===== src/rtl/shift_pkg.sv =====
// Shared definitions for the shift pipeline: op encodings and op classification helpers.
package shift_pkg;

    localparam int unsigned OP_W = 3;

    typedef enum logic [OP_W-1:0] {
        SHIFT_SLL = 3'b000,
        SHIFT_SRL = 3'b001,
        SHIFT_SRA = 3'b010,
        SHIFT_ROL = 3'b011,
        SHIFT_ROR = 3'b100
    } shift_op_e;

    function automatic logic op_is_legal(input logic [OP_W-1:0] op);
        return op <= SHIFT_ROR;
    endfunction

    function automatic logic op_is_left(input logic [OP_W-1:0] op);
        return (op == SHIFT_SLL) || (op == SHIFT_ROL);
    endfunction

endpackage


===== src/rtl/shift_pipe_if.sv =====
// Valid/ready request and response channels of the shift pipeline.
interface shift_pipe_if
    import shift_pkg::*;
#(
    parameter int unsigned WIDTH = 32,
    parameter int unsigned TAG_W = 4
);
    localparam int unsigned SHAMT_W = $clog2(WIDTH);

    logic               in_valid;
    logic               in_ready;
    logic [WIDTH-1:0]   in_data;
    logic [SHAMT_W-1:0] in_shamt;
    logic [OP_W-1:0]    in_op;
    logic [TAG_W-1:0]   in_tag;

    logic               out_valid;
    logic               out_ready;
    logic [WIDTH-1:0]   out_data;
    logic [TAG_W-1:0]   out_tag;
    logic               out_illegal;

    modport master (
        output in_valid, in_data, in_shamt, in_op, in_tag, out_ready,
        input  in_ready, out_valid, out_data, out_tag, out_illegal
    );

    modport slave (
        input  in_valid, in_data, in_shamt, in_op, in_tag, out_ready,
        output in_ready, out_valid, out_data, out_tag, out_illegal
    );

endinterface


===== src/rtl/shift_pipe_stage.sv =====
// One log-shifter stage of fixed distance DIST, optionally followed by a valid/ready register slice.
module shift_pipe_stage
    import shift_pkg::*;
#(
    parameter int unsigned WIDTH = 32,
    parameter int unsigned TAG_W = 4,
    parameter int unsigned DIST  = 16,
    parameter bit          REG   = 1'b0
) (
    input  logic                       clk,
    input  logic                       rst,

    input  logic                       in_valid,
    output logic                       in_ready,
    input  logic [WIDTH-1:0]           in_data,
    input  logic [$clog2(WIDTH)-1:0]   in_shamt,
    input  logic [OP_W-1:0]            in_op,
    input  logic                       in_fill,
    input  logic [TAG_W-1:0]           in_tag,
    input  logic                       in_illegal,

    output logic                       out_valid,
    input  logic                       out_ready,
    output logic [WIDTH-1:0]           out_data,
    output logic [$clog2(WIDTH)-1:0]   out_shamt,
    output logic [OP_W-1:0]            out_op,
    output logic                       out_fill,
    output logic [TAG_W-1:0]           out_tag,
    output logic                       out_illegal
);

    localparam int unsigned SEL = $clog2(DIST);

    logic [DIST-1:0]  fill_bits;
    logic [WIDTH-1:0] shifted;
    logic [WIDTH-1:0] stage_data;

    // Rotates are plain shifts whose vacated bits are refilled from the bits shifted out.
    always_comb begin
        // NOTE: every combinational output gets a default first so no path can infer a latch.
        fill_bits = '0;
        case (in_op)
            SHIFT_SRA: fill_bits = {DIST{in_fill}};
            SHIFT_ROL: fill_bits = in_data[WIDTH-1 -: DIST];
            SHIFT_ROR: fill_bits = in_data[DIST-1:0];
            default:   fill_bits = '0;
        endcase

        if (op_is_left(in_op)) begin
            shifted = {in_data[WIDTH-DIST-1:0], fill_bits};
        end else begin
            shifted = {fill_bits, in_data[WIDTH-1:DIST]};
        end

        stage_data = (in_shamt[SEL] && !in_illegal) ? shifted : in_data;
    end

    if (REG) begin : g_slice
        logic                     valid_q,   valid_d;
        logic [WIDTH-1:0]         data_q,    data_d;
        logic [$clog2(WIDTH)-1:0] shamt_q,   shamt_d;
        logic [OP_W-1:0]          op_q,      op_d;
        logic                     fill_q,    fill_d;
        logic [TAG_W-1:0]         tag_q,     tag_d;
        logic                     illegal_q, illegal_d;
        logic                     load;

        // Loads when empty or when the downstream slice takes the current item this cycle.
        assign in_ready = !valid_q || out_ready;

        always_comb begin
            load      = in_valid && in_ready;
            valid_d   = in_ready ? in_valid : valid_q;
            data_d    = load ? stage_data : data_q;
            shamt_d   = load ? in_shamt   : shamt_q;
            op_d      = load ? in_op      : op_q;
            fill_d    = load ? in_fill    : fill_q;
            tag_d     = load ? in_tag     : tag_q;
            illegal_d = load ? in_illegal : illegal_q;
        end

        // NOTE: payload registers are reset too, so the output bus reads all-zero after reset.
        always_ff @(posedge clk) begin
            // NOTE: state registers use non-blocking assignments so every flop samples pre-edge values.
            if (rst) begin
                valid_q   <= 1'b0;
                data_q    <= '0;
                shamt_q   <= '0;
                op_q      <= '0;
                fill_q    <= 1'b0;
                tag_q     <= '0;
                illegal_q <= 1'b0;
            end else begin
                valid_q   <= valid_d;
                data_q    <= data_d;
                shamt_q   <= shamt_d;
                op_q      <= op_d;
                fill_q    <= fill_d;
                tag_q     <= tag_d;
                illegal_q <= illegal_d;
            end
        end

        assign out_valid   = valid_q;
        assign out_data    = data_q;
        assign out_shamt   = shamt_q;
        assign out_op      = op_q;
        assign out_fill    = fill_q;
        assign out_tag     = tag_q;
        assign out_illegal = illegal_q;
    end else begin : g_comb
        logic unused_clk_rst;
        assign unused_clk_rst = clk ^ rst;

        assign in_ready    = out_ready;
        assign out_valid   = in_valid;
        assign out_data    = stage_data;
        assign out_shamt   = in_shamt;
        assign out_op      = in_op;
        assign out_fill    = in_fill;
        assign out_tag     = in_tag;
        assign out_illegal = in_illegal;
    end

endmodule


===== src/rtl/shift_pipe.sv =====
// Pipelined barrel shifter: SHAMT_W log stages (largest distance first), registered output,
// optional intermediate slices selected by PIPE_MASK, tag and op riding along with the data.
module shift_pipe
    import shift_pkg::*;
#(
    parameter int unsigned WIDTH     = 32,
    parameter logic [7:0]  PIPE_MASK = 8'b0000_0100,
    parameter int unsigned TAG_W     = 4
) (
    input  logic       clk,
    input  logic       rst,
    shift_pipe_if.slave bus
);

    localparam int unsigned SHAMT_W = $clog2(WIDTH);

    for (genvar k = 0; k < SHAMT_W; k++) begin : g_stage
        localparam bit SLICE = (k == SHAMT_W - 1) || PIPE_MASK[k];

        logic               up_valid,   dn_valid;
        logic               up_ready,   dn_ready;
        logic [WIDTH-1:0]   up_data,    dn_data;
        logic [SHAMT_W-1:0] up_shamt,   dn_shamt;
        logic [OP_W-1:0]    up_op,      dn_op;
        logic               up_fill,    dn_fill;
        logic [TAG_W-1:0]   up_tag,     dn_tag;
        logic               up_illegal, dn_illegal;

        if (k == 0) begin : g_head
            // The SRA fill bit is captured once here so later stages never see a shifted MSB.
            assign up_valid   = bus.in_valid & ~rst;
            assign up_data    = bus.in_data;
            assign up_shamt   = bus.in_shamt;
            assign up_op      = bus.in_op;
            assign up_fill    = bus.in_data[WIDTH-1];
            assign up_tag     = bus.in_tag;
            assign up_illegal = ~op_is_legal(bus.in_op);
        end else begin : g_link
            assign up_valid   = g_stage[k-1].dn_valid;
            assign up_data    = g_stage[k-1].dn_data;
            assign up_shamt   = g_stage[k-1].dn_shamt;
            assign up_op      = g_stage[k-1].dn_op;
            assign up_fill    = g_stage[k-1].dn_fill;
            assign up_tag     = g_stage[k-1].dn_tag;
            assign up_illegal = g_stage[k-1].dn_illegal;
        end

        if (k == SHAMT_W - 1) begin : g_tail
            logic unused_ctl;
            assign dn_ready   = bus.out_ready;
            assign unused_ctl = ^{dn_shamt, dn_op, dn_fill};
        end else begin : g_mid
            assign dn_ready = g_stage[k+1].up_ready;
        end

        shift_pipe_stage #(
            .WIDTH (WIDTH),
            .TAG_W (TAG_W),
            .DIST  (WIDTH >> (k + 1)),
            .REG   (SLICE)
        ) u_stage (
            .clk         (clk),
            .rst         (rst),
            .in_valid    (up_valid),
            .in_ready    (up_ready),
            .in_data     (up_data),
            .in_shamt    (up_shamt),
            .in_op       (up_op),
            .in_fill     (up_fill),
            .in_tag      (up_tag),
            .in_illegal  (up_illegal),
            .out_valid   (dn_valid),
            .out_ready   (dn_ready),
            .out_data    (dn_data),
            .out_shamt   (dn_shamt),
            .out_op      (dn_op),
            .out_fill    (dn_fill),
            .out_tag     (dn_tag),
            .out_illegal (dn_illegal)
        );
    end

    assign bus.in_ready    = g_stage[0].up_ready & ~rst;
    assign bus.out_valid   = g_stage[SHAMT_W-1].dn_valid;
    assign bus.out_data    = g_stage[SHAMT_W-1].dn_data;
    assign bus.out_tag     = g_stage[SHAMT_W-1].dn_tag;
    assign bus.out_illegal = g_stage[SHAMT_W-1].dn_illegal;

endmodule


===== src/flat_wrapper.sv =====
// flat-port wrapper written by rule: the top's interface ports become plain ports
module shift_pipe_flat import shift_pkg::*;
#(
    parameter int unsigned WIDTH     = 32,
    parameter logic [7:0]  PIPE_MASK = 8'b0000_0100,
    parameter int unsigned TAG_W     = 4
)
  (clk, rst, bus_in_valid, bus_in_data, bus_in_shamt, bus_in_op, bus_in_tag, bus_out_ready, bus_in_ready, bus_out_valid, bus_out_data, bus_out_tag, bus_out_illegal);
  shift_pipe_if #(.WIDTH(WIDTH), .TAG_W(TAG_W)) bus_i ();
  input  logic clk;
  input  logic rst;
  input wire logic [$bits(bus_i.in_valid)-1:0] bus_in_valid;
  input wire logic [$bits(bus_i.in_data)-1:0] bus_in_data;
  input wire logic [$bits(bus_i.in_shamt)-1:0] bus_in_shamt;
  input wire logic [$bits(bus_i.in_op)-1:0] bus_in_op;
  input wire logic [$bits(bus_i.in_tag)-1:0] bus_in_tag;
  input wire logic [$bits(bus_i.out_ready)-1:0] bus_out_ready;
  output wire logic [$bits(bus_i.in_ready)-1:0] bus_in_ready;
  output wire logic [$bits(bus_i.out_valid)-1:0] bus_out_valid;
  output wire logic [$bits(bus_i.out_data)-1:0] bus_out_data;
  output wire logic [$bits(bus_i.out_tag)-1:0] bus_out_tag;
  output wire logic [$bits(bus_i.out_illegal)-1:0] bus_out_illegal;
  assign bus_i.in_valid = bus_in_valid;
  assign bus_i.in_data = bus_in_data;
  assign bus_i.in_shamt = bus_in_shamt;
  assign bus_i.in_op = bus_in_op;
  assign bus_i.in_tag = bus_in_tag;
  assign bus_i.out_ready = bus_out_ready;
  assign bus_in_ready = bus_i.in_ready;
  assign bus_out_valid = bus_i.out_valid;
  assign bus_out_data = bus_i.out_data;
  assign bus_out_tag = bus_i.out_tag;
  assign bus_out_illegal = bus_i.out_illegal;
  shift_pipe #(.WIDTH(WIDTH), .PIPE_MASK(PIPE_MASK), .TAG_W(TAG_W)) u_core (.clk(clk), .rst(rst), .bus(bus_i));
endmodule

===== config.mk =====
export PLATFORM = asap7
export DESIGN_NAME = shift_pipe_flat
export DESIGN_NICKNAME = d
export VERILOG_FILES = /design/src/rtl/shift_pkg.sv /design/src/rtl/shift_pipe_if.sv /design/src/rtl/shift_pipe_stage.sv /design/src/rtl/shift_pipe.sv /design/src/flat_wrapper.sv
export SDC_FILE = /design/constraint.sdc
export NUM_CORES = 1
export LEC_CHECK = 0
export ABC_AREA = 1
export BUFFER_PORTS_ARGS = -buffer_cell BUFx2_ASAP7_75t_R
export CAP_MARGIN = 20
export CORE_ASPECT_RATIO = 1.1
export CORE_MARGIN = 1
export CORE_UTILIZATION = 41
export CORNER = WC
export CTS_CLUSTER_SIZE = 10
export DETAILED_ROUTE_END_ITERATION = 10
export HOLD_SLACK_MARGIN = 6.0
export PLACE_DENSITY = 0.59
export SYNTH_ARGS = -nofsm -noshare
export SYNTH_HDL_FRONTEND = slang
export SYNTH_SLANG_ARGS = --single-unit

===== constraint.sdc =====
# times in ps, capacitances in fF
create_clock -name clk -period 1240 [get_ports clk]
set_input_delay 124 -clock clk [delete_from_list [all_inputs] [get_ports clk]]
set_output_delay 124 -clock clk [all_outputs]
set_load 2 [all_outputs]

==> results of run 1 <==
[layer usage]
metal | wire length [um] | GRT usage | up-vias
M5 | 49 | 0.0200 | 0
M1 | - | - | 3663
M3 | 1250 | 0.172 | 299
M7 | 0 | 0 | -
M6 | 0 | 0 | 0
M2 | 1130 | 0.220 | 4851
M4 | 135 | 0.0128 | 42
[state kept, by name (all words and copies together) (netlist names)]
register / flops
u_core.g_stage.u_stage.out_data: 64
u_core.g_stage.u_stage.out_illegal: 2
u_core.g_stage.u_stage.out_valid: 2
u_core.g_stage.u_stage.out_op: 3
u_core.g_stage.u_stage.out_tag: 8
u_core.g_stage.u_stage.out_shamt: 2
u_core.g_stage.u_stage.out_fill: 1
[where the power goes]
part / internal (uW) / leakage (uW) / switching (uW)
sequential: 68.1 / 0.229 / 4.15
combinational: 33.0 / 1.11 / 54.9
clock: 25.3 / 0.0444 / 25.3
total: 126 / 1.38 / 84.4
[worst reg2reg max path: stages, from the launching register on]
cell and delay [ps]:
DFFHQNx1 89, INVx1 33, AND3x1 56, INVx1 32
AND2x2 110, BUFx2 129, AO21x1 60, OAI21x1 38
OA21x2 48, OAI21x1 19, AOI21x1 22
[layout by cell type, fill, tap and decap left out, drive strengths merged]
cell type and instances:
AOI21 217, OAI21 166, INV 126, BUF 114, AO21 93, NAND2 85
DFFHQN 82, OA21 73, AND2 67, NOR2 36, OAI22 11, NAND3 9
AND3 6, OA211 6, NOR3 3, OR3 2, OR2 2, CKINVDC 2
AND4 1, AOI211 1
[logic make-up (layout without fill, tap and decap cells)]
logic type / Yosys count / count (layout) / synth area share
buf+inv: 215 / 242 / 0.110
flops: 82 / 82 / 0.200
simple gates: 211 / 211 / 0.167
compound gates: 567 / 567 / 0.524
[final timing paths]
check	slack, ps	cells after the start	end
max	540	12	u_core.g_stage[2].u_stage.out_data[22]
min	56	2	u_core.g_stage[2].u_stage.out_fill
max reg2reg	581	10	u_core.g_stage[4].u_stage.out_data[22]
min reg2reg	78	1	u_core.g_stage[4].u_stage.out_tag[0]
[per-stage QoR]
step	setup WS [ps]	util	instances	total power (uW)
floorplan	746	-	1075	153
global placement	439	0.427	1218	164
detailed placement	433	0.427	1218	164
CTS	540	0.436	1234	213
global route	519	0.436	1234	220
finish	540	0.436	1234	212
[cell type report]
type,count,area (um2)
Sequential cell,82,23.9
Inverter,123,5.60
Tap cell,132,3.85
Fill cell,1582,163
Clock inverter,5,0.977
Timing Repair Buffer,103,7.55
Clock buffer,11,1.79
Multi-Input combinational cell,778,82.7
==> flow_summary_export.csv, run 1 <==
group,metric,value,unit
floorplanning,core.rowCount,66,
drt,vias_per_cell,7.18,
worst_setup_path,cp-start-kind,"input port",
yosys,synth.avg_cell_area,0.111,um2
cts,cts-resized-gates,0,
timing,max_freq,1430,MHz
drt,first_pass_iters,3,
worst_setup_path,critPathSlowestCell,"BUFx2",
floorplanning,die_x,18.3,um
yosys,synth_top_area_cell,"AOI21x1",
floorplanning,initial_core_util,0.413,
cts,numCtsBuffers,9,
timing,post-route-period-util,0.564,
cts,worstSkewPairLatency,99,ps
floorplanning,ios,87,
grt,grt_pass1_wl,4.23,mm
timing,hold_viol,0,
worst_setup_path,max_stage_delay,118,ps
outcome,status,"completed",
drt,drt_wl_total,2.56,mm
grt,grt_max_degree,64,
place,place_hpwl,1.96,mm
yosys,yosysWarnings,1,
layout,nets,1145,
floorplanning,dieArea,364,um2
cts,h-tree-depth,3,
drt,dr.first_iter.drc_count,236,
place,place_congestion,0.557,
timing,holdWs,56.3,ps
power_and_ir_drop,power.leakage,1.38,uW
yosys,ys_top_cells_by_count,"AOI21x1, OAI21x1, INVx1",
cts,cts_tree,"built",
hold_path,min_path_type,"in2reg",
timing,maxSlewViolCount,0,
timing,tightest_slew,270,ps
timing,fin_crit,700,ps
timing,relSlewSlack,0.157,
layout,area_growth_syn_to_layout,5.57,%
job,maxCapViolations,0,
cts,clock_sinks,82,
worst_setup_path,path_buf_inv,4,
hold_path,hold_start,"bus_in_data[31]",
power_and_ir_drop,powerDensity,1680,nW/um2
cts,clockBufferDepth,2,
yosys,ys_seq_area_frac,0.200,
layout,final_layout_size_suffix_gt1_frac,0.260,
yosys,synth_flop_cell,"DFFHQNx1",
worst_setup_path,crit_family,"buffers and inverters",
grt,grt_usage,0.0879,
timing,setup_viol,0,
worst_setup_path,path_common_cell,"BUFx2",
cts,post_cts.repair.setup_buffers,0,
yosys,synth_cells,1075,
worst_setup_path,critPathCaptureType,"flip-flop",
cts,root_buffer,"BUFx4",
yosys,synth_cell_types,27,
worst_setup_path,cp_data_arrival_time,774,ps
power_and_ir_drop,peakVddDrop,0.00109,V
floorplanning,core,290,um2
yosys,yosysMostFrequentCell,"AOI21x1",
grt,grt_remaining_overflow,0,
place,dpl_cell_area,124,um2
drt,ant_nets,0,
yosys,async_flop_share,0,
drt,drc,0,
timing,finalSetupTns,0,ps
timing,skew,8.15,ps
place,portBuffers,86,
layout,diodes,0,
cts,cts.clk_slew.worst_paths,47,ps
grt,grt_pass1_vias,8190,
yosys,synth_nets,1123,
worst_setup_path,worstSetupPathType,"in2reg",
drt,wl_per_cell,2.08,um
yosys,synth_area,120,um2
worst_setup_path,crit_chain,"BUFx2 > OAI21x1 > BUFx2 > NAND2x2 > BUFx2 > NOR2x2 > INVx1 > AOI21x1 > AND2x2 > OAI21x1 > NAND2x1 > AOI21x1",
layout,final_cell_area,126,um2
floorplanning,die_h,19.9,um
cts,ctsHoldBuffers,0,
timing,rsz0062_at_grt,"false",
yosys,yosys-top-cells-area,"AOI21x1, DFFHQNx1, OAI21x1",
yosys,yosysTopAreaCellShare,0.211,
worst_setup_path,reg2reg_from,"u_core.g_stage[2].u_stage.out_op[0]",
worst_setup_path,crit_path_start,"bus_in_op[2]",
worst_setup_path,crit_fanout,18,
drt,vias,8855,
worst_setup_path,critical_path_required,1315,ps
yosys,ys_ff_latch,82,
Note: power is estimated with default switching activity, not from simulation.
==> inputs of run 2 (changes only) <==
Settings changed: ABC_AREA 1 to 0.
Clock period 1240 ps to 680 ps, I/O delays scaled along.
==> flow_summary_export.csv, run 2 <==
group,metric,value,unit
floorplanning,core,290,um2
worst_setup_path,crit_path_start,"u_core.g_stage[2].u_stage.out_op[0]",
worst_setup_path,reg2reg_depth,8,
grt,use_m4,0.0139,
layout,layout_commonest_cell,"AO21x1",
timing,setup_viol,0,
timing,skew,8.63,ps
power_and_ir_drop,powerDensity,2980,nW/um2
floorplanning,die_h,19.9,um
yosys,synth_area,120,um2
power_and_ir_drop,power.leakage,1.39,uW
cts,h-tree-depth,3,
grt,m3_usage,0.207,
grt,gr-max-usage-layer,"M2",
timing,post-route-period-util,0.822,
worst_setup_path,cp-start-kind,"flip-flop",
cts,clockBufferDepth,2,
drt,first_pass_iters,5,
worst_setup_path,max_stage_delay,111,ps
worst_setup_path,worstSetupPathType,"reg2reg",
drt,vias_per_cell,8.33,
timing,tightest_slew,264,ps
yosys,yosysMostFrequentCell,"AO21x1",
place,place_hpwl,2.37,mm
grt,grt_remaining_overflow,0,
yosys,synth.avg_cell_area,0.114,um2
yosys,synth_cell_types,41,
timing,hold_viol,0,
yosys,yosys-top-cells-area,"DFFHQNx1, AO21x1, OA21x2",
yosys,synth_cells,1045,
cts,worstSkewPairLatency,97,ps
cts,numCtsBuffers,9,
grt,grt_max_degree,46,
drt,wl_per_cell,2.60,um
floorplanning,ios,87,
cts,root_buffer,"BUFx4",
layout,regArea,23.9,um2
yosys,synth_top_area_cell,"DFFHQNx1",
drt,ant_nets,0,
yosys,yosysTopAreaCellShare,0.200,
cts,cts.clk_slew.worst_paths,46,ps
worst_setup_path,reg2reg_from,"u_core.g_stage[2].u_stage.out_op[0]",
timing,relSlewSlack,0.174,
worst_setup_path,cp_data_arrival_time,652,ps
layout,multi_input_area,81.4,um2
floorplanning,initial_core_util,0.413,
floorplanning,dieArea,364,um2
cts,cts_tree,"built",
yosys,synth_flop_cell,"DFFHQNx1",
yosys,ys_ff_latch,82,
worst_setup_path,crit_fanout,30,
layout,final_layout_size_suffix_gt1_frac,0.429,
layout,nFillCells,1587,
outcome,status,"completed",
drt,vias,9877,
grt,grt_usage,0.0999,
worst_setup_path,r2r_slack,121,ps
worst_setup_path,cp-endpoint,"u_core.g_stage[4].u_stage.out_data[26]",
worst_setup_path,critPathCaptureType,"flip-flop",
timing,max_freq,1790,MHz
yosys,async_flop_share,0,
drt,drt_wl_total,3.09,mm
hold_path,hold_start,"bus_in_data[31]",
place,place_congestion,0.602,
timing,finalSetupTns,0,ps
yosys,ys_top_cells_by_count,"AO21x1, BUFx2, OA21x2",
drt,dr.first_iter.drc_count,400,
layout,largest_register_ffs,64,
worst_setup_path,critPathSlowestCell,"DFFHQNx1",
job,maxCapViolations,0,
yosys,yosysWarnings,1,
timing,holdWs,17.6,ps
timing,fin_crit,559,ps
worst_setup_path,crit_chain,"XNOR2x2 > NAND2x1 > BUFx6f > NAND2x1 > OA211x2 > AO21x1 > AO22x1 > OA21x2",
yosys,ys_seq_area_frac,0.200,
layout,diodes,0,
floorplanning,die_x,18.3,um
yosys,synth_nets,1093,
grt,grt_pass1_vias,8579,
layout,layout.cells.most_common_list,"AO21x1, BUFx2, OA21x2, INVx1, DFFHQNx1",
cts,post_cts.repair.setup_buffers,0,
cts,clock_sinks,82,
worst_setup_path,critical_path_required,774,ps
place,portBuffers,86,
layout,area_growth_syn_to_layout,3.68,%
timing,maxSlewViolCount,0,
layout,nets,1097,
power_and_ir_drop,peakVddDrop,0.00159,V
hold_path,hold_depth,2,
worst_setup_path,rr_endpoint,"u_core.g_stage[4].u_stage.out_data[26]",
grt,grt_pass1_wl,4.76,mm
drt,drc,0,
worst_setup_path,path_common_cell,"NAND2x1",
timing,rsz0062_at_grt,"false",
grt,use_m2,0.246,
floorplanning,core.rowCount,66,
hold_path,min_path_type,"in2reg",
==> run 2: cell count changes after synthesis, moves of 29 or more <==
| cell | previous run | this run |
|---|---|---|
| INVx1 | 116 | 86 |
| OA211x2 | 6 | 72 |
| AO221x1 | 0 | 37 |
| NAND2x1 | 80 | 37 |
| BUFx2 | 61 | 92 |
| OR3x1 | 2 | 43 |
| OAI21x1 | 166 | 21 |
| AO21x1 | 93 | 160 |
| AOI21x1 | 217 | 5 |
| AO22x1 | 0 | 31 |
| AND3x1 | 6 | 35 |
==> run 2: layout make-up <==
type | instances | area share
Inverter | 89 | 0.0322
Tap cell | 132 | 0.0310
Clock buffer | 9 | 0.00741
Timing Repair Buffer | 118 | 0.0704
Sequential cell | 82 | 0.193
Multi-Input combinational cell | 749 | 0.657
Clock inverter | 7 | 0.00941
==> run 2: power by group <==
part / switching, uW / leakage [uW] / internal [uW]
sequential: 7.19 / 0.229 / 126
combinational: 85.9 / 1.14 / 79.5
clock: 44.3 / 0.0276 / 24.5
total: 137 / 1.39 / 230
==> run 2: how the worst min path moves through the flow <==
stage	slack (ps)	endpoint
2_1_floorplan	76	u_core.g_stage[2].u_stage.out_valid
3_3_place_gp	91	u_core.g_stage[4].u_stage.out_data[4]
3_5_place_dp	94	u_core.g_stage[4].u_stage.out_data[4]
4_1_cts	15	u_core.g_stage[2].u_stage.out_fill
5_1_grt	11	u_core.g_stage[2].u_stage.out_fill
6_report	18	u_core.g_stage[2].u_stage.out_fill
==> run 2: repair_timing <==
item / in CTS / in global routing
gates resized for setup: 0 / 0
hold buffers: 7 / 0
endpoints found under the hold margin: 7 / 0
==> run 2: cell families after synthesis <==
family,count (synthesis),synth area share
XOR/XNOR,2,0.00268
AO/OA/AOI/OAI,510,0.502
flip-flops,82,0.200
buffers and inverters,214,0.119
AND/OR/NAND/NOR,237,0.176
==> run 2: metrics by stage <==
stage | cells | instance area [um2] | util | worst slack, ps | power (uW)
2_1_floorplan | 1045 | 120 | - | 199 | 283
3_3_place_gp | 1163 | 121 | 0.419 | 96.0 | 303
3_5_place_dp | 1163 | 121 | 0.419 | 98.0 | 303
4_1_cts | 1186 | 124 | 0.428 | 127 | 369
5_1_grt | 1186 | 124 | 0.428 | 105 | 382
6_report | 1186 | 124 | 0.428 | 121 | 369
==> run 2: critical path, delay by kind of cell, from the launching register on <==
kind | cells | cell delay (ps)
buffers and inverters | 1 | 78
AOI/OAI and AO/OA | 4 | 180
DFF | 1 | 111
and+or+nand+nor | 2 | 105
xor gates and xnor gates | 1 | 70
==> run 2: per-layer routing <==
layer | routed length (um) | share of wire | vias up
M4 | 257 | 0.083 | 58
M1 | - | - | 3854
M3 | 1530 | 0.49 | 613
M7 | 0 | 0 | -
M6 | 0 | 0 | 0
M2 | 1250 | 0.41 | 5352
M5 | 51 | 0.017 | 0
==> inputs of run 3 (changes only) <==
Settings changed: PLACE_DENSITY 0.59 to 0.61.
Clock period 680 ps to 460 ps, I/O delays scaled along.
==> flow_summary_export.csv, run 3 (synthesis gave the netlist of run 2 again) <==
group,metric,value,unit
grt,grt_usage,0.103,
layout,nFillCells,1611,
timing,relSlewSlack,0.393,
grt,grt_pass1_wl,4.90,mm
layout,final_cell_area,135,um2
timing,hold_viol,0,
grt,grt_max_degree,41,
cts,h-tree-depth,3,
timing,max_freq,2130,MHz
layout,nets,1206,
drt,vias,10500,
timing,rsz0062_at_grt,"true",
outcome,status,"finished with violations",
worst_setup_path,worstSetupPathType,"reg2reg",
power_and_ir_drop,fin_total_pwr,578,uW
cts,numCtsBuffers,9,
timing,setup_viol,14,
timing,skew,8.86,ps
drt,first_pass_iters,5,
cts,clockBufferDepth,2,
place,dp_cells,1253,
timing,fin_ws,-8.48,ps
drt,dr.first_iter.drc_count,325,
layout,final_layout_size_suffix_gt1_frac,0.490,
cts,cts_tree,"built",
floorplanning,initial_core_util,0.413,
place,place_congestion,0.626,
floorplanning,ios,87,
place,dpl_cell_area,130,um2
drt,vias_per_cell,8.12,
place,post-place-ws,-20.2,ps
layout,largest_register_ffs,64,
hold_path,min_path_type,"in2reg",
grt,grt_pass1_vias,9103,
floorplanning,die_x,18.3,um
outcome,violations,"setup timing",
cts,root_buffer,"BUFx4",
drt,wl_per_cell,2.50,um
worst_setup_path,cp_data_arrival_time,558,ps
power_and_ir_drop,peakVddDrop,0.00217,V
cts,clock_sinks,82,
timing,post-route-period-util,1.02,
grt,grt_remaining_overflow,0,
cts,cts.clk_slew.worst_paths,46,ps
power_and_ir_drop,power.leakage,1.59,uW
timing,fin_crit,468,ps
layout,fin_cells,1295,
worst_setup_path,critical_path_required,550,ps
floorplanning,dieArea,364,um2
layout,area_growth_syn_to_layout,12.9,%
worst_setup_path,cp-start-kind,"flip-flop",
worst_setup_path,critPathCaptureType,"flip-flop",
drt,wl_m2,1.25,mm
cts,worstSkewPairLatency,97,ps
power_and_ir_drop,powerDensity,4280,nW/um2
drt,m3_length,1.63,mm
layout,layout.cells.most_common_list,"BUFx2, AO21x1, OA21x2, INVx1, DFFHQNx1",
job,maxCapViolations,0,
layout,layout_commonest_cell,"BUFx2",
place,place_hpwl,2.52,mm
timing,maxSlewViolCount,0,
layout,diodes,0,
drt,ant_nets,0,
drt,drc,0,
worst_setup_path,crit_fanout,6,
timing,tightest_slew,194,ps
place,portBuffers,86,
timing,holdWs,20.3,ps
drt,wl_m4,291,um
floorplanning,core,290,um2
floorplanning,die_h,19.9,um
drt,drt_wl_total,3.24,mm
floorplanning,core.rowCount,66,
[run 3: repair_timing]
| item | in CTS | in global routing |
|---|---|---|
| gates resized for setup | 8 | 21 |
| cloned | 0 | 3 |
| setup buffers | 2 | 5 |
| setup endpoints to repair | 17 | 23 |
| hold buffers | 16 | 0 |
| pin swaps | 1 | 18 |
| hold endpoints to repair | 9 | 0 |
[run 3: per-stage QoR]
step                      setup TNS, ps   util
after floorplan                   -30.6      -
after global placement             -197  0.448
after detailed placement           -222  0.448
after CTS                         -41.6  0.461
after global routing               -173  0.466
final                             -52.3  0.466
[run 3: final timing paths]
kind,startpoint,to,slack [ps],cells after the start
max,u_core.g_stage[2].u_stage.out_op[0],u_core.g_stage[4].u_stage.out_data[15],-8,8
min,bus_out_ready,u_core.g_stage[4].u_stage.out_valid,20,4
max reg2reg,u_core.g_stage[2].u_stage.out_op[0],u_core.g_stage[4].u_stage.out_data[15],-8,8
min reg2reg,u_core.g_stage[4].u_stage.out_data[4],u_core.g_stage[4].u_stage.out_data[4],87,1
[run 3: report_power, final]
part           internal, uW  switching [uW]
clock network          35.9            65.5
registers               187            10.2
logic                   142             136
[run 3: critical path, cell delays in order (launching register included)]
cell      delay [ps]
DFFHQNx1          91
XNOR2x2           72
BUFx6f            37
AO21x1            30
OA211x2           54
AO21x1            37
AO22x1            40
OR3x1             45
OA211x2           54
[run 3: metal layers]
metal  vias to the layer above  GRT usage  share of wire
M2                        5728      0.239           0.39
M5                           2     0.0185          0.020
M4                          66     0.0224          0.090
M6                           0          0              0
M3                         649      0.216           0.50
M7                           -          0              0
M1                        4072          -              -
[run 3: final cells by class]
class / instances / area, um2 / share of cell area
Clock buffer: 9 / 0.919 / 0.00680
Clock inverter: 7 / 1.34 / 0.00993
Inverter: 89 / 3.99 / 0.0296
Multi-Input combinational cell: 749 / 81.7 / 0.605
Sequential cell: 82 / 23.9 / 0.177
Tap cell: 132 / 3.85 / 0.0285
Timing Repair Buffer: 227 / 19.3 / 0.143
